This design was run with modified .lib files in place of the original ASAP7 PDK's. Gate delays, capacitances and power were changed (see the excerpt below), so these are not the results of the original ASAP7. The PDK's .lef, .gds and wire RC files are unchanged.

**src/rtl/decode_stage.sv**
```systemverilog
`default_nettype none
// ============================================================================
//  Module   : decode_stage
//  Purpose  : Registered instruction-decode stage. Splits the instruction into
//             opcode, one-hot decode, register addresses and a sign-extended
//             immediate; flags illegal opcodes; keeps a per-register busy
//             scoreboard and stalls fetch on read-after-write hazards.
//  Options  : DECODE_WB_BYPASS_EN - a writeback in the current cycle unblocks
//             a dependent instruction with no extra stall cycle.
//  Revision : 1.0 - initial release
// ============================================================================
module decode_stage #(
  parameter int INSTRUCTION_WIDTH = 25,
  parameter int WIDTH_OPCODE      = 5,
  parameter int REGFILE_ADDR_BITS = 3,
  parameter int IMMEDIATE_WIDTH   = 12,
  parameter int DATA_WIDTH        = 32,
  parameter int NUM_INSTRUCTIONS  = 2**WIDTH_OPCODE
) (
  input  logic                             clk,
  input  logic                             rst_n,
  input  logic                             in_valid,
  output logic                             in_ready,
  input  logic [INSTRUCTION_WIDTH-1:0]     in_instruction,
  output logic                             out_valid,
  input  logic                             out_ready,
  output logic [WIDTH_OPCODE-1:0]          out_opcode,
  output logic [NUM_INSTRUCTIONS-1:0]      out_decoded,
  output logic [REGFILE_ADDR_BITS-1:0]     out_reg_dest,
  output logic [REGFILE_ADDR_BITS-1:0]     out_reg_source,
  output logic [DATA_WIDTH-1:0]            out_immediate,
  output logic                             out_writes_reg,
  output logic                             out_illegal,
  input  logic                             wb_valid,
  input  logic [REGFILE_ADDR_BITS-1:0]     wb_addr,
  input  logic                             flush,
  output logic [2**REGFILE_ADDR_BITS-1:0]  busy_regs
);

  localparam int c_NUM_REGISTERS = 2**REGFILE_ADDR_BITS;
  localparam int c_OP_LSB        = INSTRUCTION_WIDTH - WIDTH_OPCODE;
  localparam int c_DEST_LSB      = c_OP_LSB - REGFILE_ADDR_BITS;
  localparam int c_SRC_LSB       = c_DEST_LSB - REGFILE_ADDR_BITS;
  localparam int c_UNUSED_BITS   = c_SRC_LSB - IMMEDIATE_WIDTH;

  localparam logic [WIDTH_OPCODE-1:0] c_OP_NOP  = WIDTH_OPCODE'(0);
  localparam logic [WIDTH_OPCODE-1:0] c_OP_ADD  = WIDTH_OPCODE'(1);
  localparam logic [WIDTH_OPCODE-1:0] c_OP_LR   = WIDTH_OPCODE'(2);
  localparam logic [WIDTH_OPCODE-1:0] c_OP_SR   = WIDTH_OPCODE'(3);
  localparam logic [WIDTH_OPCODE-1:0] c_OP_ADDI = WIDTH_OPCODE'(4);
  localparam logic [WIDTH_OPCODE-1:0] c_OP_BEQ  = WIDTH_OPCODE'(5);
  localparam logic [WIDTH_OPCODE-1:0] c_OP_J    = WIDTH_OPCODE'(6);
  localparam logic [WIDTH_OPCODE-1:0] c_OP_SUB  = WIDTH_OPCODE'(7);

  localparam logic [c_NUM_REGISTERS-1:0]  c_ONE_REG   = c_NUM_REGISTERS'(1);
  localparam logic [NUM_INSTRUCTIONS-1:0] c_ONE_INSTR = NUM_INSTRUCTIONS'(1);

  // Field layout must fit inside the instruction word.
  if (WIDTH_OPCODE + 2*REGFILE_ADDR_BITS + IMMEDIATE_WIDTH > INSTRUCTION_WIDTH) begin : g_width_check
    $error("decode_stage: instruction fields exceed INSTRUCTION_WIDTH");
  end

  // Bits between the source field and the immediate carry no meaning.
  if (c_UNUSED_BITS > 0) begin : g_unused_field
    logic w_unused_bits;
    assign w_unused_bits = ^in_instruction[c_SRC_LSB-1:IMMEDIATE_WIDTH];
  end

  // Field extraction
  logic [WIDTH_OPCODE-1:0]      w_opcode;
  logic [REGFILE_ADDR_BITS-1:0] w_dest;
  logic [REGFILE_ADDR_BITS-1:0] w_source;
  logic [IMMEDIATE_WIDTH-1:0]   w_imm;

  assign w_opcode = in_instruction[INSTRUCTION_WIDTH-1:c_OP_LSB];
  assign w_dest   = in_instruction[c_OP_LSB-1:c_DEST_LSB];
  assign w_source = in_instruction[c_DEST_LSB-1:c_SRC_LSB];
  assign w_imm    = in_instruction[IMMEDIATE_WIDTH-1:0];

  logic w_reads_dest;
  logic w_reads_src;
  logic w_writes;
  logic w_illegal;

  // Per-opcode register usage and legality.
  always_comb begin
    w_reads_dest = 1'b0;
    w_reads_src  = 1'b0;
    w_writes     = 1'b0;
    w_illegal    = 1'b0;
    case (w_opcode)
      c_OP_NOP, c_OP_J: ;
      c_OP_ADD, c_OP_SUB: begin
        w_reads_dest = 1'b1;
        w_reads_src  = 1'b1;
        w_writes     = 1'b1;
      end
      c_OP_LR: begin
        w_reads_src = 1'b1;
        w_writes    = 1'b1;
      end
      c_OP_SR, c_OP_BEQ: begin
        w_reads_dest = 1'b1;
        w_reads_src  = 1'b1;
      end
      c_OP_ADDI: begin
        w_reads_dest = 1'b1;
        w_writes     = 1'b1;
      end
      default: w_illegal = 1'b1;
    endcase
  end

  logic [c_NUM_REGISTERS-1:0]  r_busy;
  logic [c_NUM_REGISTERS-1:0]  w_wb_onehot;
  logic [c_NUM_REGISTERS-1:0]  w_busy_eff;
  logic [c_NUM_REGISTERS-1:0]  w_set;
  logic [c_NUM_REGISTERS-1:0]  w_busy_next;
  logic                        w_hazard;
  logic                        w_accept;

  assign w_wb_onehot = (wb_valid && (wb_addr != '0)) ? (c_ONE_REG << wb_addr) : '0;

`ifdef DECODE_WB_BYPASS_EN
  // A register retiring this cycle is already treated as free.
  assign w_busy_eff = r_busy & ~w_wb_onehot;
`else
  assign w_busy_eff = r_busy;
`endif

  // R0 is hard-wired to zero, so it never creates a dependency.
  assign w_hazard = in_valid &&
                    ((w_reads_dest && (w_dest   != '0) && w_busy_eff[w_dest]) ||
                     (w_reads_src  && (w_source != '0) && w_busy_eff[w_source]));

  assign in_ready = (!out_valid || out_ready) && !w_hazard && !flush;
  assign w_accept = in_valid && in_ready;

  // Issued writers mark their destination busy; a same-cycle set beats a clear.
  assign w_set = (out_valid && out_ready && out_writes_reg && !flush) ?
                 (c_ONE_REG << out_reg_dest) : '0;
  assign w_busy_next = ((r_busy & ~w_wb_onehot) | w_set) & ~c_ONE_REG;

  // Scoreboard register.
  always_ff @(posedge clk or negedge rst_n) begin
    if (!rst_n) r_busy <= '0;
    else        r_busy <= w_busy_next;
  end

  assign busy_regs = r_busy;

  logic                         r_valid;
  logic [WIDTH_OPCODE-1:0]      r_opcode;
  logic [NUM_INSTRUCTIONS-1:0]  r_decoded;
  logic [REGFILE_ADDR_BITS-1:0] r_dest;
  logic [REGFILE_ADDR_BITS-1:0] r_source;
  logic [DATA_WIDTH-1:0]        r_imm;
  logic                         r_writes;
  logic                         r_illegal;

  // Output register: flush drops, accept loads, handshake without accept drains.
  always_ff @(posedge clk or negedge rst_n) begin
    if (!rst_n) begin
      r_valid   <= 1'b0;
      r_opcode  <= '0;
      r_decoded <= '0;
      r_dest    <= '0;
      r_source  <= '0;
      r_imm     <= '0;
      r_writes  <= 1'b0;
      r_illegal <= 1'b0;
    end else if (flush) begin
      r_valid <= 1'b0;
    end else if (w_accept) begin
      r_valid   <= 1'b1;
      r_opcode  <= w_opcode;
      r_decoded <= w_illegal ? '0 : (c_ONE_INSTR << w_opcode);
      r_dest    <= w_dest;
      r_source  <= w_source;
      r_imm     <= {{(DATA_WIDTH-IMMEDIATE_WIDTH){w_imm[IMMEDIATE_WIDTH-1]}}, w_imm};
      r_writes  <= w_writes && (w_dest != '0);
      r_illegal <= w_illegal;
    end else if (r_valid && out_ready) begin
      r_valid <= 1'b0;
    end
  end

  assign out_valid      = r_valid;
  assign out_opcode     = r_opcode;
  assign out_decoded    = r_decoded;
  assign out_reg_dest   = r_dest;
  assign out_reg_source = r_source;
  assign out_immediate  = r_imm;
  assign out_writes_reg = r_writes;
  assign out_illegal    = r_illegal;

endmodule
`default_nettype wire
```
**config.mk**
```make
export PLATFORM = asap7
export DESIGN_NAME = decode_stage
export DESIGN_NICKNAME = d
export VERILOG_FILES = /design/src/rtl/decode_stage.sv
export SDC_FILE = /design/constraint.sdc
export NUM_CORES = 1
export LEC_CHECK = 0
export ABC_AREA = 1
export BC_NLDM_LIB_FILES = /design/modified/asap7sc7p5t_AO_RVT_FF_nldm_211120.lib /design/modified/asap7sc7p5t_INVBUF_RVT_FF_nldm_220122.lib /design/modified/asap7sc7p5t_OA_RVT_FF_nldm_211120.lib /design/modified/asap7sc7p5t_SIMPLE_RVT_FF_nldm_211120.lib /design/modified/asap7sc7p5t_SEQ_RVT_FF_nldm_220123.lib
export BUFFER_PORTS_ARGS = -buffer_cell BUFx2_ASAP7_75t_R
export CORE_MARGIN = 1.2
export CORE_UTILIZATION = 45
export CORNER = BC
export CTS_CLUSTER_DIAMETER = 10
export DETAILED_ROUTE_END_ITERATION = 10
export GPL_ROUTABILITY_DRIVEN = 0
export HOLD_SLACK_MARGIN = 10.0
export PLACE_DENSITY_LB_ADDON = 0.25
export SYNTH_ARGS = -nofsm -noshare
export SYNTH_HDL_FRONTEND = slang
export SYNTH_SLANG_ARGS = --single-unit
```
**constraint.sdc**
```tcl
# times in ps, capacitances in fF
create_clock -name clk -period 770 [get_ports clk]
set_input_delay 154 -clock clk [delete_from_list [all_inputs] [get_ports clk]]
set_output_delay 154 -clock clk [all_outputs]
set_load 2 [all_outputs]
```
**asap7_excerpts/config.mk**
```make
# Excerpt of asap7/config.mk
# A value set with ?= is a default, which the design's own settings replace.
export DONT_USE_CELLS          = *x1p*_ASAP7* *xp*_ASAP7*
export DONT_USE_CELLS          += SDF* ICG*
export IO_PLACER_H             ?= M4
export IO_PLACER_V             ?= M5
export PLACE_DENSITY ?= 0.60
export MIN_ROUTING_LAYER       ?= M2
export MIN_CLK_ROUTING_LAYER   ?= M4
export MAX_ROUTING_LAYER       ?= M7
```
**asap7_excerpts/tech.lef**
```lef
# Excerpt of asap7/lef/asap7_tech_1x_201209.lef
LAYER M2
  TYPE ROUTING ;
  DIRECTION HORIZONTAL ;
  WIDTH 0.018 ;
  PITCH 0.045 0.036 ;
END M2
LAYER M3
  TYPE ROUTING ;
  DIRECTION VERTICAL ;
  PITCH 0.036 ;
  WIDTH 0.018 ;
END M3
LAYER M4
  TYPE ROUTING ;
  DIRECTION HORIZONTAL ;
  PITCH 0.048 ;
  WIDTH 0.024 ;
END M4
LAYER M5
  TYPE ROUTING ;
  DIRECTION VERTICAL ;
  PITCH 0.048 ;
  WIDTH 0.024 ;
END M5
LAYER M6
  TYPE ROUTING ;
  DIRECTION HORIZONTAL ;
  PITCH 0.064 ;
  WIDTH 0.032 ;
END M6
LAYER M7
  TYPE ROUTING ;
  DIRECTION VERTICAL ;
  PITCH 0.064 ;
  WIDTH 0.032 ;
  TYPE ROUTING ;
  DIRECTION VERTICAL ;
END M7
# Excerpt of asap7/lef/asap7sc7p5t_28_R_1x_220121a.lef
SITE asap7sc7p5t
  CLASS CORE ;
  SIZE 0.054 BY 0.270 ;
END asap7sc7p5t
```
**asap7_excerpts/setRC.tcl**
```tcl
# Excerpt of asap7/setRC.tcl
# Resistance in kohm and capacitance in fF, per um of wire. Final timing uses extracted values instead.
set_layer_rc -layer M2 -resistance 4.62311E-02 -capacitance 1.84542E-01
set_layer_rc -layer M3 -resistance 3.63251E-02 -capacitance 1.53955E-01
set_layer_rc -layer M4 -resistance 2.03083E-02 -capacitance 1.89434E-01
set_layer_rc -layer M5 -resistance 1.93005E-02 -capacitance 1.71593E-01
set_layer_rc -layer M6 -resistance 1.18619E-02 -capacitance 1.76146E-01
set_layer_rc -layer M7 -resistance 1.25311E-02 -capacitance 1.47030E-01
set_wire_rc -signal -resistance 3.23151E-02 -capacitance 1.73323E-01
set_wire_rc -clock -resistance 5.13971E-02 -capacitance 1.44549E-01
```
**asap7_excerpts/modified/cells.lib**
```liberty
/* modified .lib: these are not the original PDK's values */
/* Excerpt of the modified library that the flow read. It holds, for a selection of cell families,
   the type with the most total area after synthesis (run 1). Some cells of the worst setup path
   after synthesis (run 1) are included. Delay tables are given for some arcs of that path, cut to
   the rows and columns near its slews and loads. The other tables are samples, cut to their first
   index points. All files have the units and conditions of the first. Everything else is left out.
   */
/* /design/modified/asap7sc7p5t_AO_RVT_FF_nldm_211120.lib (modified) */
library (asap7sc7p5t_AO_RVT_FF_nldm_211120) {
  delay_model : table_lookup;
  capacitive_load_unit (1,ff);
  leakage_power_unit : "1pW";
  time_unit : "1ps";
  voltage_unit : "1V";
  nom_voltage : 0.77;
  lu_table_template (delay_template_7x7_x1) {
    variable_1 : input_net_transition;
    variable_2 : total_output_net_capacitance;
  }
  cell (AO21x1_ASAP7_75t_R) {
    area : 0.08748;
    leakage_power () {
      value : 109.9;
    }
    pin (Y) {
      direction : output;
      function : "(A1 * A2) + (B)";
      max_capacitance : 46.08;
      timing () {
        related_pin : "A1";
        timing_sense : positive_unate;
        timing_type : combinational;
        cell_rise (delay_template_7x7_x1) {
          index_1 ("5, 10");
          index_2 ("0.72, 1.44, 2.88");
          values ( \
            "19.3196, 22.8837, 29.2675", \
            "20.6953, 24.2651, 30.6404" \
          );
        }
      }
    }
    pin (A1) {
      direction : input;
      capacitance : 0.601408;
    }
    pin (A2) {
      direction : input;
      capacitance : 0.615148;
    }
    pin (B) {
      direction : input;
      capacitance : 0.615429;
    }
  }
}
/* /design/modified/asap7sc7p5t_INVBUF_RVT_FF_nldm_220122.lib (modified) */
library (asap7sc7p5t_INVBUF_RVT_FF_nldm_211120) {
  lu_table_template (delay_template_7x7_x1) {
    variable_1 : input_net_transition;
    variable_2 : total_output_net_capacitance;
  }
  power_lut_template (power_template_7x7_x1) {
    variable_1 : input_transition_time;
    variable_2 : total_output_net_capacitance;
  }
  cell (BUFx2_ASAP7_75t_R) {
    area : 0.0729;
    leakage_power () {
      value : 111.333;
    }
    pin (Y) {
      direction : output;
      function : "A";
      max_capacitance : 92.16;
      internal_power () {
        related_pin : "A";
        rise_power (power_template_7x7_x1) {
          index_1 ("5, 10");
          index_2 ("1.44, 2.88, 5.76");
          values ( \
            "0.324442, 0.339248, 0.354963", \
            "0.314731, 0.327623, 0.342583" \
          );
        }
      }
    }
    pin (A) {
      direction : input;
      capacitance : 0.484715;
    }
  }
  cell (BUFx6f_ASAP7_75t_R) {
    area : 0.1458;
    pin (Y) {
      direction : output;
      function : "A";
      max_capacitance : 184.32;
      timing () {
        related_pin : "A";
        timing_sense : positive_unate;
        timing_type : combinational;
        cell_rise (delay_template_7x7_x1) {
          index_1 ("5, 10");
          index_2 ("5.76, 11.52, 23.04");
          values ( \
            "20.9916, 25.7798, 34.5739", \
            "23.5458, 28.2924, 37.083" \
          );
        }
      }
    }
    pin (A) {
      direction : input;
      capacitance : 1.11985;
    }
  }
  cell (INVx1_ASAP7_75t_R) {
    area : 0.04374;
    leakage_power () {
      value : 24.4622;
    }
    pin (Y) {
      direction : output;
      function : "!A";
      max_capacitance : 46.08;
    }
    pin (A) {
      direction : input;
      capacitance : 0.629019;
    }
  }
  cell (INVx5_ASAP7_75t_R) {
    area : 0.10206;
    pin (Y) {
      direction : output;
      function : "!A";
      max_capacitance : 184.32;
      timing () {
        related_pin : "A";
        timing_sense : negative_unate;
        timing_type : combinational;
        cell_fall (delay_template_7x7_x1) {
          index_1 ("10, 20, 40");
          index_2 ("2.88, 5.76");
          values ( \
            "5.76912, 7.73656", \
            "7.19101, 9.83141", \
            "8.93866, 12.4765" \
          );
        }
      }
    }
    pin (A) {
      direction : input;
      capacitance : 2.97015;
    }
  }
}
/* /design/modified/asap7sc7p5t_OA_RVT_FF_nldm_211120.lib (modified) */
library (asap7sc7p5t_OA_RVT_FF_nldm_211120) {
  lu_table_template (delay_template_7x7_x1) {
    variable_1 : input_net_transition;
    variable_2 : total_output_net_capacitance;
  }
  cell (OA21x2_ASAP7_75t_R) {
    area : 0.10206;
    pin (Y) {
      direction : output;
      function : "(A1 * B) + (A2 * B)";
      max_capacitance : 92.16;
      timing () {
        related_pin : "A1";
        timing_sense : positive_unate;
        timing_type : combinational;
        cell_fall (delay_template_7x7_x1) {
          index_1 ("20, 40, 80");
          index_2 ("1.44, 2.88");
          values ( \
            "25.1158, 28.1821", \
            "29.4263, 32.5922", \
            "35.9731, 39.3095" \
          );
        }
      }
    }
    pin (A1) {
      direction : input;
      capacitance : 0.556521;
    }
    pin (A2) {
      direction : input;
      capacitance : 0.583641;
    }
    pin (B) {
      direction : input;
      capacitance : 0.572689;
    }
  }
  cell (OAI21x1_ASAP7_75t_R) {
    area : 0.11664;
    leakage_power () {
      value : 94.3218;
    }
    pin (Y) {
      direction : output;
      function : "(!A1 * !A2) + (!B)";
      max_capacitance : 46.08;
    }
    pin (A1) {
      direction : input;
      capacitance : 1.11529;
    }
    pin (A2) {
      direction : input;
      capacitance : 0.971028;
    }
    pin (B) {
      direction : input;
      capacitance : 1.241;
    }
  }
}
/* /design/modified/asap7sc7p5t_SIMPLE_RVT_FF_nldm_211120.lib (modified) */
library (asap7sc7p5t_SIMPLE_RVT_FF_nldm_250407) {
  lu_table_template (delay_template_7x7) {
    variable_1 : input_net_transition;
    variable_2 : total_output_net_capacitance;
  }
  power_lut_template (power_template_7x7) {
    variable_1 : input_transition_time;
    variable_2 : total_output_net_capacitance;
  }
  cell (AND3x1_ASAP7_75t_R) {
    area : 0.08748;
    cell_leakage_power : 43.2031;
    leakage_power () {
      value : 43.2031;
    }
    pin (Y) {
      direction : output;
      function : "(A * B * C)";
      max_capacitance : 46.08;
      timing () {
        related_pin : "A";
        timing_sense : positive_unate;
        timing_type : combinational;
        cell_rise (delay_template_7x7) {
          index_1 ("5, 10, 20");
          index_2 ("0.72, 1.44");
          values ( \
            "17.1568, 19.9452", \
            "18.5246, 21.2975", \
            "21.2359, 24.0233" \
          );
        }
      }
    }
    pin (A) {
      direction : input;
      capacitance : 0.555324;
    }
    pin (B) {
      direction : input;
      capacitance : 0.52058;
    }
    pin (C) {
      direction : input;
      capacitance : 0.548604;
    }
  }
  cell (NAND2x2_ASAP7_75t_R) {
    area : 0.1458;
    cell_leakage_power : 106.614;
    leakage_power () {
      value : 106.614;
    }
    pin (Y) {
      direction : output;
      function : "(!A) + (!B)";
      max_capacitance : 92.16;
      timing () {
        related_pin : "A";
        timing_sense : negative_unate;
        timing_type : combinational;
        cell_rise (delay_template_7x7) {
          index_1 ("5, 10");
          index_2 ("1.44, 2.88, 5.76");
          values ( \
            "8.01032, 10.1087, 14.1818", \
            "9.72256, 11.8336, 15.9327" \
          );
        }
      }
      internal_power () {
        related_pin : "B";
        rise_power (power_template_7x7) {
          index_1 ("5, 10");
          index_2 ("1.44, 2.88");
          values ( \
            "0.521986, 0.56966", \
            "0.476552, 0.518152" \
          );
        }
      }
    }
    pin (A) {
      direction : input;
      capacitance : 2.60287;
    }
    pin (B) {
      direction : input;
      capacitance : 2.75498;
    }
  }
  cell (NOR2x1_ASAP7_75t_R) {
    area : 0.08748;
    cell_leakage_power : 58.7173;
    leakage_power () {
      value : 58.7173;
    }
    pin (Y) {
      direction : output;
      function : "(!A * !B)";
      max_capacitance : 46.08;
      timing () {
        related_pin : "A";
        timing_sense : negative_unate;
        timing_type : combinational;
        cell_fall (delay_template_7x7) {
          index_1 ("10, 20, 40");
          index_2 ("0.72, 1.44");
          values ( \
            "10.5085, 12.743", \
            "13.3529, 16.1855", \
            "17.1884, 20.9159" \
          );
        }
      }
    }
    pin (A) {
      direction : input;
      capacitance : 1.13302;
    }
    pin (B) {
      direction : input;
      capacitance : 1.14836;
    }
  }
  cell (OR4x1_ASAP7_75t_R) {
    area : 0.10206;
    cell_leakage_power : 51.2176;
    leakage_power () {
      value : 51.2176;
    }
    pin (Y) {
      direction : output;
      function : "(A) + (B) + (C) + (D)";
      max_capacitance : 46.08;
      timing () {
        related_pin : "A";
        timing_sense : positive_unate;
        timing_type : combinational;
        cell_rise (delay_template_7x7) {
          index_1 ("5, 10");
          index_2 ("0.72, 1.44");
          values ( \
            "11.3781, 13.7274", \
            "13.0038, 15.3559" \
          );
        }
      }
    }
    pin (A) {
      direction : input;
      capacitance : 0.84744;
    }
    pin (B) {
      direction : input;
      capacitance : 0.791602;
    }
    pin (C) {
      direction : input;
      capacitance : 0.789911;
    }
    pin (D) {
      direction : input;
      capacitance : 0.813271;
    }
  }
  cell (TIEHIx1_ASAP7_75t_R) {
    area : 0.04374;
    cell_leakage_power : 0.717822;
    leakage_power () {
      value : 0.717822;
    }
    pin (H) {
      direction : output;
      function : "1";
    }
  }
}
/* /design/modified/asap7sc7p5t_SEQ_RVT_FF_nldm_220123.lib (modified) */
library (asap7sc7p5t_SEQ_RVT_FF_nldm_220123) {
  lu_table_template (delay_template_7x7) {
    variable_1 : input_net_transition;
    variable_2 : total_output_net_capacitance;
  }
  power_lut_template (passive_power_template_7x1) {
    variable_1 : input_transition_time;
  }
  cell (DFFASRHQNx1_ASAP7_75t_R) {
    area : 0.37908;
    leakage_power () {
      value : 202.111;
    }
    pin (QN) {
      direction : output;
      function : "IQN";
      max_capacitance : 46.08;
      timing () {
        related_pin : "CLK";
        timing_sense : non_unate;
        timing_type : rising_edge;
        cell_rise (delay_template_7x7) {
          index_1 ("5, 10, 20");
          index_2 ("0.72, 1.44");
          values ( \
            "34.3578, 37.6425", \
            "35.7669, 39.0609", \
            "38.2851, 41.5796" \
          );
        }
      }
    }
    pin (CLK) {
      direction : input;
      capacitance : 0.503152;
      internal_power () {
        when : "(!D * !RESETN * !SETN * !QN)";
        rise_power (passive_power_template_7x1) {
          index_1 ("5, 10, 20");
          values ( \
            "0.418125, 0.412075, 0.406215" \
          );
        }
      }
    }
    pin (D) {
      direction : input;
      capacitance : 0.623429;
    }
    pin (RESETN) {
      direction : input;
      capacitance : 0.802909;
    }
    pin (SETN) {
      direction : input;
      capacitance : 1.16446;
    }
    ff (IQN,IQNN) {
      clear : "!SETN";
      clocked_on : "CLK";
      next_state : "!D";
      preset : "!RESETN";
    }
  }
}
```
# results with the modified .lib
The excerpt's cells in the synthesized netlist (run 1)
- instances and area (cell type ; number ; area (um^2)):
    DFFASRHQNx1 ; 41 ; 15.542
    NAND2x2 ; 70 ; 10.206
    BUFx2 ; 45 ; 3.280
    INVx1 ; 58 ; 2.537
    OAI21x1 ; 12 ; 1.400
    NOR2x1 ; 13 ; 1.137
    BUFx6f ; 5 ; 0.729
    AND3x1 ; 8 ; 0.700
    AO21x1 ; 8 ; 0.700
    OR4x1 ; 5 ; 0.510
    INVx5 ; 1 ; 0.102
    OA21x2 ; 1 ; 0.102
    TIEHIx1 ; 1 ; 0.044
    other types (19) ; 89 ; 10.060
    total ; 357 ; 47.050

Cell delays on the worst setup path before layout (run 1)
Ideal clock, no wire load.
- path kind: input port to output port
- arrival at the input port: 154.0 ps
- arc by arc (cell type ; timing arc ; transitions ; slew at the input (ps) ; fanout ; output load (fF) ; arc delay (ps) ; output arrival (ps)):
    BUFx6f ; A -> Y ; rise -> rise ; 0.0 ; 6 ; 10.48 ; 22.4 ; 176.4
    INVx5 ; A -> Y ; rise -> fall ; 22.5 ; 3 ; 3.63 ; 8.1 ; 184.5
    NOR2x1 ; B -> Y ; fall -> rise ; 9.7 ; 1 ; 1.09 ; 10.3 ; 194.9
    NOR2x1 ; A -> Y ; rise -> fall ; 16.1 ; 1 ; 1.10 ; 13.6 ; 208.5
    OAI21x1 ; A1 -> Y ; fall -> rise ; 14.8 ; 2 ; 2.55 ; 19.1 ; 227.6
    INVx2 ; A -> Y ; rise -> fall ; 27.0 ; 1 ; 2.19 ; 10.1 ; 237.8
    NOR2x2 ; A -> Y ; fall -> rise ; 12.3 ; 1 ; 2.12 ; 11.6 ; 249.4
    NOR2x2 ; A -> Y ; rise -> fall ; 17.3 ; 2 ; 4.14 ; 17.3 ; 266.6
    OA21x2 ; A1 -> Y ; fall -> fall ; 20.6 ; 1 ; 2.00 ; 26.4 ; 293.1
- data arrival time: 293.1 ps
- required time: 616.0 ps
- slack: 322.9 ps

# results with the modified .lib
==> results of run 1 <==
==> logic make-up (layout without fill, tap and decap cells) <==
logic type	Yosys count	count (layout)
AOI/OAI and AO/OA	25	25
buffers and inverters	130	173
DFF	41	41
other	2	66
and+or+nand+nor	159	159
==> where the power goes <==
part | leakage (uW) | switching (uW) | total [uW] | internal [uW]
Combinational | 0.0213 | 69.2 | 117 | 47.8
Sequential | 0.00473 | 4.76 | 95.3 | 90.6
Clock | 0.000905 | 26.1 | 64.7 | 38.6
Total | 0.0269 | 100 | 277 | 177
==> metrics by stage <==
step	total power (uW)	util, %	cell area [sq um]
floorplan	197	-	49.8
global placement	215	51.9	52.6
detailed placement	216	51.9	52.6
CTS	280	52.7	53.5
finish	277	52.7	53.5
global route	288	52.7	53.5
==> placed cells by master (no fill, tap or decap), types with 2 or more instances in the layout <==
master       Yosys  routed
OAI21x1         12      12
AO32x1           3       3
NOR2x1          13      13
TIELOx1          1      25
NAND3x1          2       2
INVx2            8       8
OR4x1            5       5
INVx3            2       2
AND3x1           8       8
BUFx2           45      98
AND2x2           5       5
NOR2x2           5       5
DFFASRHQNx1     41      41
AND4x2           2       2
NAND2x1         45      45
AO21x1           8       8
NAND2x2         70      70
INVx1           58      58
TIEHIx1          1      41
==> routing by layer <==
layer | GRT usage, % | vias to the layer above
M1 | - | 1143
M4 | 2.55 | 77
M2 | 12.6 | 1466
M6 | 0 | 0
M5 | 3.11 | 2
M7 | 0 | -
M3 | 12.9 | 152
==> critical path, cell delays in order <==
cell and delay, ps:
BUFx2 45, NOR2x1 25, OAI21x1 17, AND3x4 26, NOR2x2 13, NOR2x2 16
OA21x2 24, BUFx2 26
==> cell type report <==
type	count	area, sq um	share of cell area (%)
Multi-Input combinational cell	184	21.6	40.4
Sequential cell	41	15.5	29.1
Timing Repair Buffer	94	6.93	12.9
Inverter	71	3.48	6.51
Tie cell	66	2.89	5.40
Tap cell	74	2.16	4.03
Clock buffer	8	0.904	1.69
==> worst min path at each step <==
stage / endpoint / cells after the start
after floorplan: out_writes_reg$_DFFE_PN0P_ / 3
after global placement: out_immediate[0]$_DFFE_PN0P_ / 3
after detailed placement: out_immediate[2]$_DFFE_PN0P_ / 3
after CTS: out_immediate[0]$_DFFE_PN0P_ / 3
after global routing: out_immediate[2]$_DFFE_PN0P_ / 3
final: out_immediate[0]$_DFFE_PN0P_ / 3
==> flow_metrics.env, run 1 <==
export IMPL_outcome="completed"
export IMPL_htree_num_levels=2
export IMPL_cts_tree="built"
export IMPL_m3_length_um=392
export IMPL_root_buffer="BUFx2"
export IMPL_placed_cells=530
export IMPL_worstPathArrival_ps=350
export IMPL_grt_pass1_vias=2861
export IMPL_cts_sinks=41
export IMPL_wl_per_cell_um=1.51
export IMPL_nFillCells=596
export IMPL_yosysMostFrequentCell="NAND2x2"
export IMPL_cp_endpoint="in_ready"
export IMPL_place_hpwl_um=668
export IMPL_drtIter0Drc=45
export IMPL_cts_setup_buffers=0
export IMPL_setup_ws_ps=266
export IMPL_antenna_left=0
export IMPL_synthDominantCellAreaShare_pct=33.0
export IMPL_grtUsageTotal_pct=6.37
export IMPL_grt_pass1_wl_mm=1.34
export IMPL_worst_slew_pin_slew_ps=227
export IMPL_setup_viol=0
export IMPL_post_cts_resize_count=0
export IMPL_vias=2840
export IMPL_drive_above_1_share_pct=43.3
export IMPL_grt_max_degree=42
export IMPL_cap_violations=0
export IMPL_die_area_sq_um=159
export IMPL_die_y_um=12.6
export IMPL_rsz0062_at_grt="no"
export IMPL_synth_common_cells="NAND2x2 (70), INVx1 (58), BUFx2 (45), NAND2x1 (45), DFFASRHQNx1 (41)"
export IMPL_firstDrtPassIters=4
export IMPL_finalNonFillerCells=538
export IMPL_syn_avg_cell_area_sq_um=0.132
export IMPL_syn_cell_area_sq_um=47.1
export IMPL_ys_warn_count=1
export IMPL_die_w_um=12.6
export IMPL_synth_top_area_cell="DFFASRHQNx1"
export IMPL_synth_comb_area_leader="simple AND/OR/NAND/NOR gates"
export IMPL_synth_xor_area_share_pct=0
export IMPL_tns_ps=0
export IMPL_dominantRegCellSynth="DFFASRHQNx1"
export IMPL_p_leak_uw=0.0269
export IMPL_vias_per_cell=5.28
export IMPL_m4_wirelength_um=57
export IMPL_ioPinCount=121
export IMPL_clock_skew_ps=5.58
export IMPL_largest_register_ffs=12
export IMPL_vdd_drop_max_mv=1.52
export IMPL_numCtsBuffers=5
export IMPL_r2r_end="out_immediate[3]$_DFFE_PN0P_"
export IMPL_drc_errors=0
export IMPL_synth_cell_type_count=32
export IMPL_startpoint_type="input pin"
export IMPL_io_buffers=93
export IMPL_period_needed_ps=504
export IMPL_path_class="input pin to output port"
export IMPL_worstReg2RegStart="busy_regs[7]$_DFF_PN0_"
export IMPL_synth_seq_area_share_pct=33.0
export IMPL_rr_worst_depth=10
export IMPL_clk_transition_reported_paths_ps=44
export IMPL_cts_hold_buf=0
export IMPL_antenna_cells=0
export IMPL_gr_total_overflow=0
export IMPL_clock_path_buffers=2
export IMPL_slew_violations=0
export IMPL_synth_compound_area_share_pct=5.73
export IMPL_syn_inst=357
export IMPL_wirelength_um=811
export IMPL_fin_crit_sh_pct=65.4
export IMPL_synth_seq_cells=41
export IMPL_worstHoldPathType="register to register"
export IMPL_relSlewSlack_pct=29.2
export IMPL_syn2layout_area_growth_pct=13.7
export IMPL_preCtsSetupSlack_ps=257
export IMPL_worst_setup_path_end_kind="output port"
export IMPL_cp_startpoint="in_instruction[17]"
export IMPL_yosys_top_cells_area="DFFASRHQNx1 (33%), NAND2x2 (22%), NAND2x1 (8.4%)"
export IMPL_hold_path_startpoint="out_immediate[0]$_DFFE_PN0P_"
export IMPL_clock_latency_ps=65
export IMPL_required_ps=616
export IMPL_synth_fa_ha_area_share_pct=0
export IMPL_async_reset_ff_share_pct=100
export IMPL_hold_viol_final=0
export IMPL_num_rows=37
export IMPL_fin_nets=497
export IMPL_cellPowerDensity_mw_per_mm2=5180
export IMPL_initial_core_util_pct=46.4
export IMPL_fin_hold_ws_ps=49.9
export IMPL_drt_m2_wl_um=301
export IMPL_rrSetupSlack_ps=403
export IMPL_synth_simple_area_share_pct=40.2
export IMPL_path_max_fanout=8
export IMPL_fmax_ghz=1.99
export IMPL_core_area_sq_um=101
Power figures use the tool's default switching activity.
==> inputs of run 2 (changes only) <==
==> constraint.sdc (replaced) <==
# times in ps, capacitances in fF
create_clock -name clk -period 485 [get_ports clk]
set_input_delay 97 -clock clk [delete_from_list [all_inputs] [get_ports clk]]
set_output_delay 97 -clock clk [all_outputs]
set_load 2 [all_outputs]
# results with the modified .lib
==> run 2 against run 1 <==
Effect of this change: clock skew rose by 0.17 ps; wire length rose by 0.86%; sequential share of layout area fell by 0.28 points; core utilization rose by 0.52 points; critical path depth did not move; setup slack got worse by 170 ps; register-to-register slack got worse by 220 ps; worst hold slack got worse by 10 ps; count of clock-buffer cells in the layout did not move; sequential power rose by 58%; critical endpoint unchanged; largest cell class unchanged.
==> flow_metrics.env, run 2 (same netlist as run 1, synthesis figures left out) <==
export IMPL_drive_above_1_share_pct=43.8
export IMPL_root_buffer="BUFx2"
export IMPL_post_cts_resize_count=0
export IMPL_worstHoldPathType="input pin to register"
export IMPL_slew_violations=0
export IMPL_numCtsBuffers=5
export IMPL_clock_path_buffers=2
export IMPL_grt_max_degree=42
export IMPL_clk_transition_reported_paths_ps=46
export IMPL_p_leak_uw=0.0277
export IMPL_startpoint_type="input pin"
export IMPL_fmax_ghz=2.58
export IMPL_syn2layout_area_growth_pct=14.8
export IMPL_grtUsageTotal_pct=6.41
export IMPL_drc_errors=0
export IMPL_tns_ps=0
export IMPL_place_hpwl_um=681
export IMPL_clock_skew_ps=5.75
export IMPL_grt_pass1_vias=2943
export IMPL_initial_core_util_pct=46.4
export IMPL_path_class="input pin to output port"
export IMPL_wl_per_cell_um=1.51
export IMPL_antenna_cells=0
export IMPL_hold_viol_final=0
export IMPL_firstDrtPassIters=2
export IMPL_cts_setup_buffers=0
export IMPL_drtIter0Drc=43
export IMPL_cap_violations=0
export IMPL_setup_viol=0
export IMPL_vias=2864
export IMPL_cts_hold_buf=0
export IMPL_die_w_um=12.6
export IMPL_vias_per_cell=5.28
export IMPL_io_buffers=93
export IMPL_clock_latency_ps=67
export IMPL_required_ps=388
export IMPL_worst_setup_path_end_kind="output port"
export IMPL_htree_num_levels=2
export IMPL_grt_pass1_wl_mm=1.35
export IMPL_worst_slew_pin_slew_ps=222
export IMPL_ioPinCount=121
export IMPL_core_area_sq_um=101
export IMPL_fin_crit_sh_pct=79.9
export IMPL_wirelength_um=818
export IMPL_cellPowerDensity_mw_per_mm2=8180
export IMPL_vdd_drop_max_mv=3.05
export IMPL_path_max_fanout=8
export IMPL_relSlewSlack_pct=30.5
export IMPL_fin_hold_ws_ps=39.8
export IMPL_worstPathArrival_ps=290
export IMPL_cts_sinks=41
export IMPL_outcome="completed"
export IMPL_fin_nets=501
export IMPL_num_rows=37
export IMPL_antenna_left=0
export IMPL_gr_total_overflow=0
export IMPL_layout_common_cells="BUFx2 (98), NAND2x2 (70), INVx1 (58)"
export IMPL_rsz0062_at_grt="no"
export IMPL_cts_tree="built"
export IMPL_die_y_um=12.6
export IMPL_layout_commonest_cell="BUFx2"
export IMPL_nFillCells=591
export IMPL_period_needed_ps=387
export IMPL_largest_register_ffs=12
export IMPL_die_area_sq_um=159
-- run 2: changes by cell type in the layout (fill, tap and decap cells not counted), sizes merged --
| cell | change |
|---|---|
| BUF | +4 |
-- run 2: worst paths after layout --
| path | startpoint | to | slack (ps) | depth (start not counted) |
|---|---|---|---|---|
| max reg2reg | busy_regs[7]$_DFF_PN0_ | out_immediate[3]$_DFFE_PN0P_ | 178 | 10 |
| min in group asynchronous | rst_n | out_immediate[1]$_DFFE_PN0P_ | 83 | 1 |
| min reg2reg | out_immediate[0]$_DFFE_PN0P_ | out_immediate[0]$_DFFE_PN0P_ | 50 | 3 |
| max in group asynchronous | rst_n | busy_regs[4]$_DFF_PN0_ | 360 | 1 |
| max | in_instruction[17] | in_ready | 98 | 8 |
| min | flush | out_valid$_DFFE_PN0P_ | 40 | 2 |
-- run 2: area by class of cell --
type	count	area (sq um)	share of cell area, %
inverters	71	3.48	6.45
flip-flops and latches	41	15.5	28.8
multi-input cells	184	21.6	40.0
clock buffers	8	0.904	1.67
well taps	74	2.16	3.99
tie cells	66	2.89	5.34
repair buffers	98	7.45	13.8
-- run 2: per-stage QoR --
stage	cells	total power [uW]	area (sq um)	worst slack (ps)	util, %
after detailed placement	534	344	53.1	86.8	52.4
after global placement	534	342	53.1	88.8	52.4
after CTS	542	447	54.0	96.1	53.3
after global routing	542	457	54.0	89.3	53.3
final	542	442	54.0	97.6	53.3
after floorplan	421	314	49.8	152	-
-- run 2: per-layer routing --
layer | wire (um) | track usage [%] | part of all wire [%]
M3 | 384 | 12.7 | 47
M6 | 0 | 0 | 0
M4 | 68 | 2.21 | 8.3
M2 | 305 | 13.3 | 37
M7 | 0 | 0 | 0
M5 | 59 | 3.16 | 7.2
-- run 2: worst max-delay path, cell delays in order --
cell,delay [ps]
BUFx2,45
NOR2x1,24
OAI21x1,17
AND3x4,26
NOR2x2,13
NOR2x2,16
OA21x2,24
BUFx2,25
-- run 2: power breakdown --
part	switching (uW)	internal (uW)	total (uW)
clock network	42.4	61.4	104
registers	7.60	144	151
logic	110	76.5	187
==> inputs of run 3 (changes only) <==
--- a/config.mk
+++ b/config.mk
@@ -5,11 +5,11 @@
 export SDC_FILE = /design/constraint.sdc
 export NUM_CORES = 1
 export LEC_CHECK = 0
-export ABC_AREA = 1
+export ABC_AREA = 0
 export BC_NLDM_LIB_FILES = /design/modified/asap7sc7p5t_AO_RVT_FF_nldm_211120.lib /design/modified/asap7sc7p5t_INVBUF_RVT_FF_nldm_220122.lib /design/modified/asap7sc7p5t_OA_RVT_FF_nldm_211120.lib /design/modified/asap7sc7p5t_SIMPLE_RVT_FF_nldm_211120.lib /design/modified/asap7sc7p5t_SEQ_RVT_FF_nldm_220123.lib
 export BUFFER_PORTS_ARGS = -buffer_cell BUFx2_ASAP7_75t_R
 export CORE_MARGIN = 1.2
-export CORE_UTILIZATION = 45
+export CORE_UTILIZATION = 43
 export CORNER = BC
 export CTS_CLUSTER_DIAMETER = 10
 export DETAILED_ROUTE_END_ITERATION = 10
==> constraint.sdc (replaced) <==
# times in ps, capacitances in fF
create_clock -name clk -period 350 [get_ports clk]
set_input_delay 70 -clock clk [delete_from_list [all_inputs] [get_ports clk]]
set_output_delay 70 -clock clk [all_outputs]
set_load 2 [all_outputs]
# results with the modified .lib
==> run 3 against run 2 <==
Effect of this change: worst hold slack worse by 13 ps; synthesized area down 27%; clock skew down 0.39 ps; largest power group is now sequential cells; die area down 19%; critical path depth down 2; setup slack worse by 89 ps; synthesized cell count down 22%; wire length down 7.2%; largest cell class is now sequential cells; via count down 8.7%.
==> flow_metrics.env, run 3 <==
export IMPL_cap_violations=0
export IMPL_path_class="register to output port"
export IMPL_setup_ws_ps=8.19
export IMPL_yosysMostFrequentCell="INVx1"
export IMPL_crit_family="compound AO/OA/AOI/OAI gates"
export IMPL_path_max_fanout=3
export IMPL_syn_cell_area_sq_um=34.5
export IMPL_startpoint_type="register"
export IMPL_fmax_ghz=2.93
export IMPL_layout_commonest_cell="BUFx2"
export IMPL_worst_slew_pin_slew_ps=215
export IMPL_slew_violations=0
export IMPL_wl_per_cell_um=1.64
export IMPL_io_buffers=93
export IMPL_clk_transition_reported_paths_ps=45
export IMPL_worst_setup_path_end_kind="output port"
export IMPL_preCtsSetupSlack_ps=-11.5
export IMPL_synth_seq_cells=41
export IMPL_syn_avg_cell_area_sq_um=0.124
export IMPL_synth_top_area_cell="DFFASRHQNx1"
export IMPL_relSlewSlack_pct=32.8
export IMPL_fin_util_pct=56.3
export IMPL_setup_viol=0
export IMPL_grtUsageTotal_pct=7.09
export IMPL_gr_total_overflow=0
export IMPL_synth_comb_area_leader="buffers and inverters"
export IMPL_worstPathCellList="NAND2x1 > OA211x2 > OA211x2 > AO22x2 > AOI211x1 > BUFx3"
export IMPL_syn_inst=279
export IMPL_ioPinCount=121
export IMPL_wirelength_um=759
export IMPL_synth_xor_area_share_pct=0.929
export IMPL_num_rows=32
export IMPL_tns_ps=0
export IMPL_synth_simple_area_share_pct=17.1
export IMPL_dominantRegCellSynth="DFFASRHQNx1"
export IMPL_firstDrtPassIters=3
export IMPL_cts_sinks=41
export IMPL_drt_m2_wl_um=281
export IMPL_period_needed_ps=342
export IMPL_initial_core_util_pct=44.8
export IMPL_m4_wirelength_um=113
export IMPL_drive_above_1_share_pct=38.4
export IMPL_clock_path_buffers=2
export IMPL_synthDominantCellAreaShare_pct=45.0
export IMPL_die_w_um=11.4
export IMPL_grt_pass1_wl_mm=1.16
export IMPL_root_buffer="BUFx2"
export IMPL_antenna_left=0
export IMPL_synth_seq_area_share_pct=45.0
export IMPL_outcome="completed"
export IMPL_p_leak_uw=0.0215
export IMPL_worstHoldPathType="input pin to register"
export IMPL_cts_tree="built"
export IMPL_critical_path_max_stage_delay_ps=54
export IMPL_vias_per_cell=5.66
export IMPL_required_ps=280
export IMPL_rsz0062_at_grt="yes"
export IMPL_yosys_top_cells_area="DFFASRHQNx1 (45%), BUFx2 (9.9%), AO21x1 (7.6%)"
export IMPL_layout_common_cells="BUFx2 (97), INVx1 (54), DFFASRHQNx1 (41), TIEHIx1 (41), AO21x1 (30)"
export IMPL_cellPowerDensity_mw_per_mm2=11400
export IMPL_grt_max_degree=42
export IMPL_ys_warn_count=1
export IMPL_die_y_um=11.4
export IMPL_fin_nets=431
export IMPL_drc_errors=0
export IMPL_drtIter0Drc=92
export IMPL_async_reset_ff_share_pct=100
export IMPL_final_area_sq_um=43.3
export IMPL_vdd_drop_max_mv=3.21
export IMPL_synth_compound_area_share_pct=16.6
export IMPL_core_area_sq_um=77.0
export IMPL_fin_crit_sh_pct=97.7
export IMPL_antenna_cells=0
export IMPL_syn2layout_area_growth_pct=25.6
export IMPL_htree_num_levels=2
export IMPL_hold_viol_final=0
export IMPL_synth_cell_type_count=27
export IMPL_clock_latency_ps=65
export IMPL_synth_common_cells="INVx1 (54), BUFx2 (47), DFFASRHQNx1 (41)"
export IMPL_crit_top_cell="OA211x2"
export IMPL_synth_fa_ha_area_share_pct=0
export IMPL_vias=2615
export IMPL_nFillCells=472
export IMPL_place_hpwl_um=609
export IMPL_die_area_sq_um=129
export IMPL_grt_pass1_vias=2419
export IMPL_crit_buf_inv=1
export IMPL_worstPathArrival_ps=272
export IMPL_dpl_cell_area_sq_um=42.5
export IMPL_numCtsBuffers=5
export IMPL_slowest_stage="DFFASRHQNx1"
export IMPL_m3_length_um=306
export IMPL_clock_skew_ps=5.36
export IMPL_largest_register_ffs=12
[run 3: cell count changes after synthesis, moves of 6 or more]
cell / before / now
NAND2x2: 70 / 0
NAND2x1: 45 / 6
AO21x1: 8 / 30
AND2x2: 5 / 19
BUFx3: 0 / 8
OA211x2: 0 / 8
AND3x1: 8 / 1
BUFx12f: 6 / 0
OAI21x1: 12 / 6
[run 3: layer usage]
metal / up-vias / share of wire (%) / GRT usage (%)
M7: - / 0 / 0
M6: 0 / 0 / 0
M5: 0 / 7.6 / 3.25
M4: 57 / 15 / 3.30
M3: 200 / 40 / 12.2
M2: 1345 / 37 / 16.5
M1: 1013 / - / -
[run 3: final timing paths]
path / slack [ps] / from / end / cells past startpoint
hold / removal: 27 / in_instruction[4] / out_immediate[4]$_DFFE_PN0P_ / 2
min in group asynchronous: 55 / rst_n / out_decoded[4]$_DFFE_PN0P_ / 1
setup reg to reg: 41 / busy_regs[3]$_DFF_PN0_ / out_opcode[3]$_DFFE_PN0P_ / 6
setup / recovery: 8 / busy_regs[3]$_DFF_PN0_ / in_ready / 6
hold reg to reg: 37 / out_decoded[5]$_DFFE_PN0P_ / out_decoded[5]$_DFFE_PN0P_ / 1
max in group asynchronous: 256 / rst_n / out_reg_dest[0]$_DFFE_PN0P_ / 1
[run 3: cells by family (layout without fill, tap and decap cells)]
logic type / Yosys count / after routing
buf+inv: 114 / 169
simple gates: 64 / 64
compound gates: 56 / 56
flops: 41 / 41
other cells: 2 / 66
xor+xnor: 2 / 2
[run 3: final cells by class]
cell class | count | area (sq um) | share of cell area, %
clock buffer | 7 | 0.598 | 1.38
clock inverter | 1 | 0.0729 | 0.168
inverter | 57 | 2.54 | 5.85
multi-input combinational | 122 | 12.0 | 27.6
sequential | 41 | 15.5 | 35.9
tap | 64 | 1.87 | 4.31
tie | 66 | 2.89 | 6.66
timing repair buffer | 104 | 7.87 | 18.2
[run 3: power breakdown]
group | total, uW | switching, uW | internal (uW)
combinational | 183 | 89.0 | 94.4
clock | 107 | 57.0 | 49.6
sequential | 205 | 9.50 | 195
[run 3: stage by stage]
stage / power, uW / hold WS (ps) / cells
floorplan: 342 / 35.8 / 343
global placement: 391 / 36.9 / 452
detailed placement: 393 / 37.0 / 452
CTS: 498 / 25.2 / 461
global route: 513 / 21.7 / 462
finish: 495 / 26.7 / 462
[run 3: timing repair]
action | CTS | global route
pin swaps | 1 | 3
setup endpoints to repair | 1 | 1
setup buffers | 1 | 1
resized for setup | 1 | 1
hold buffers | 0 | 0
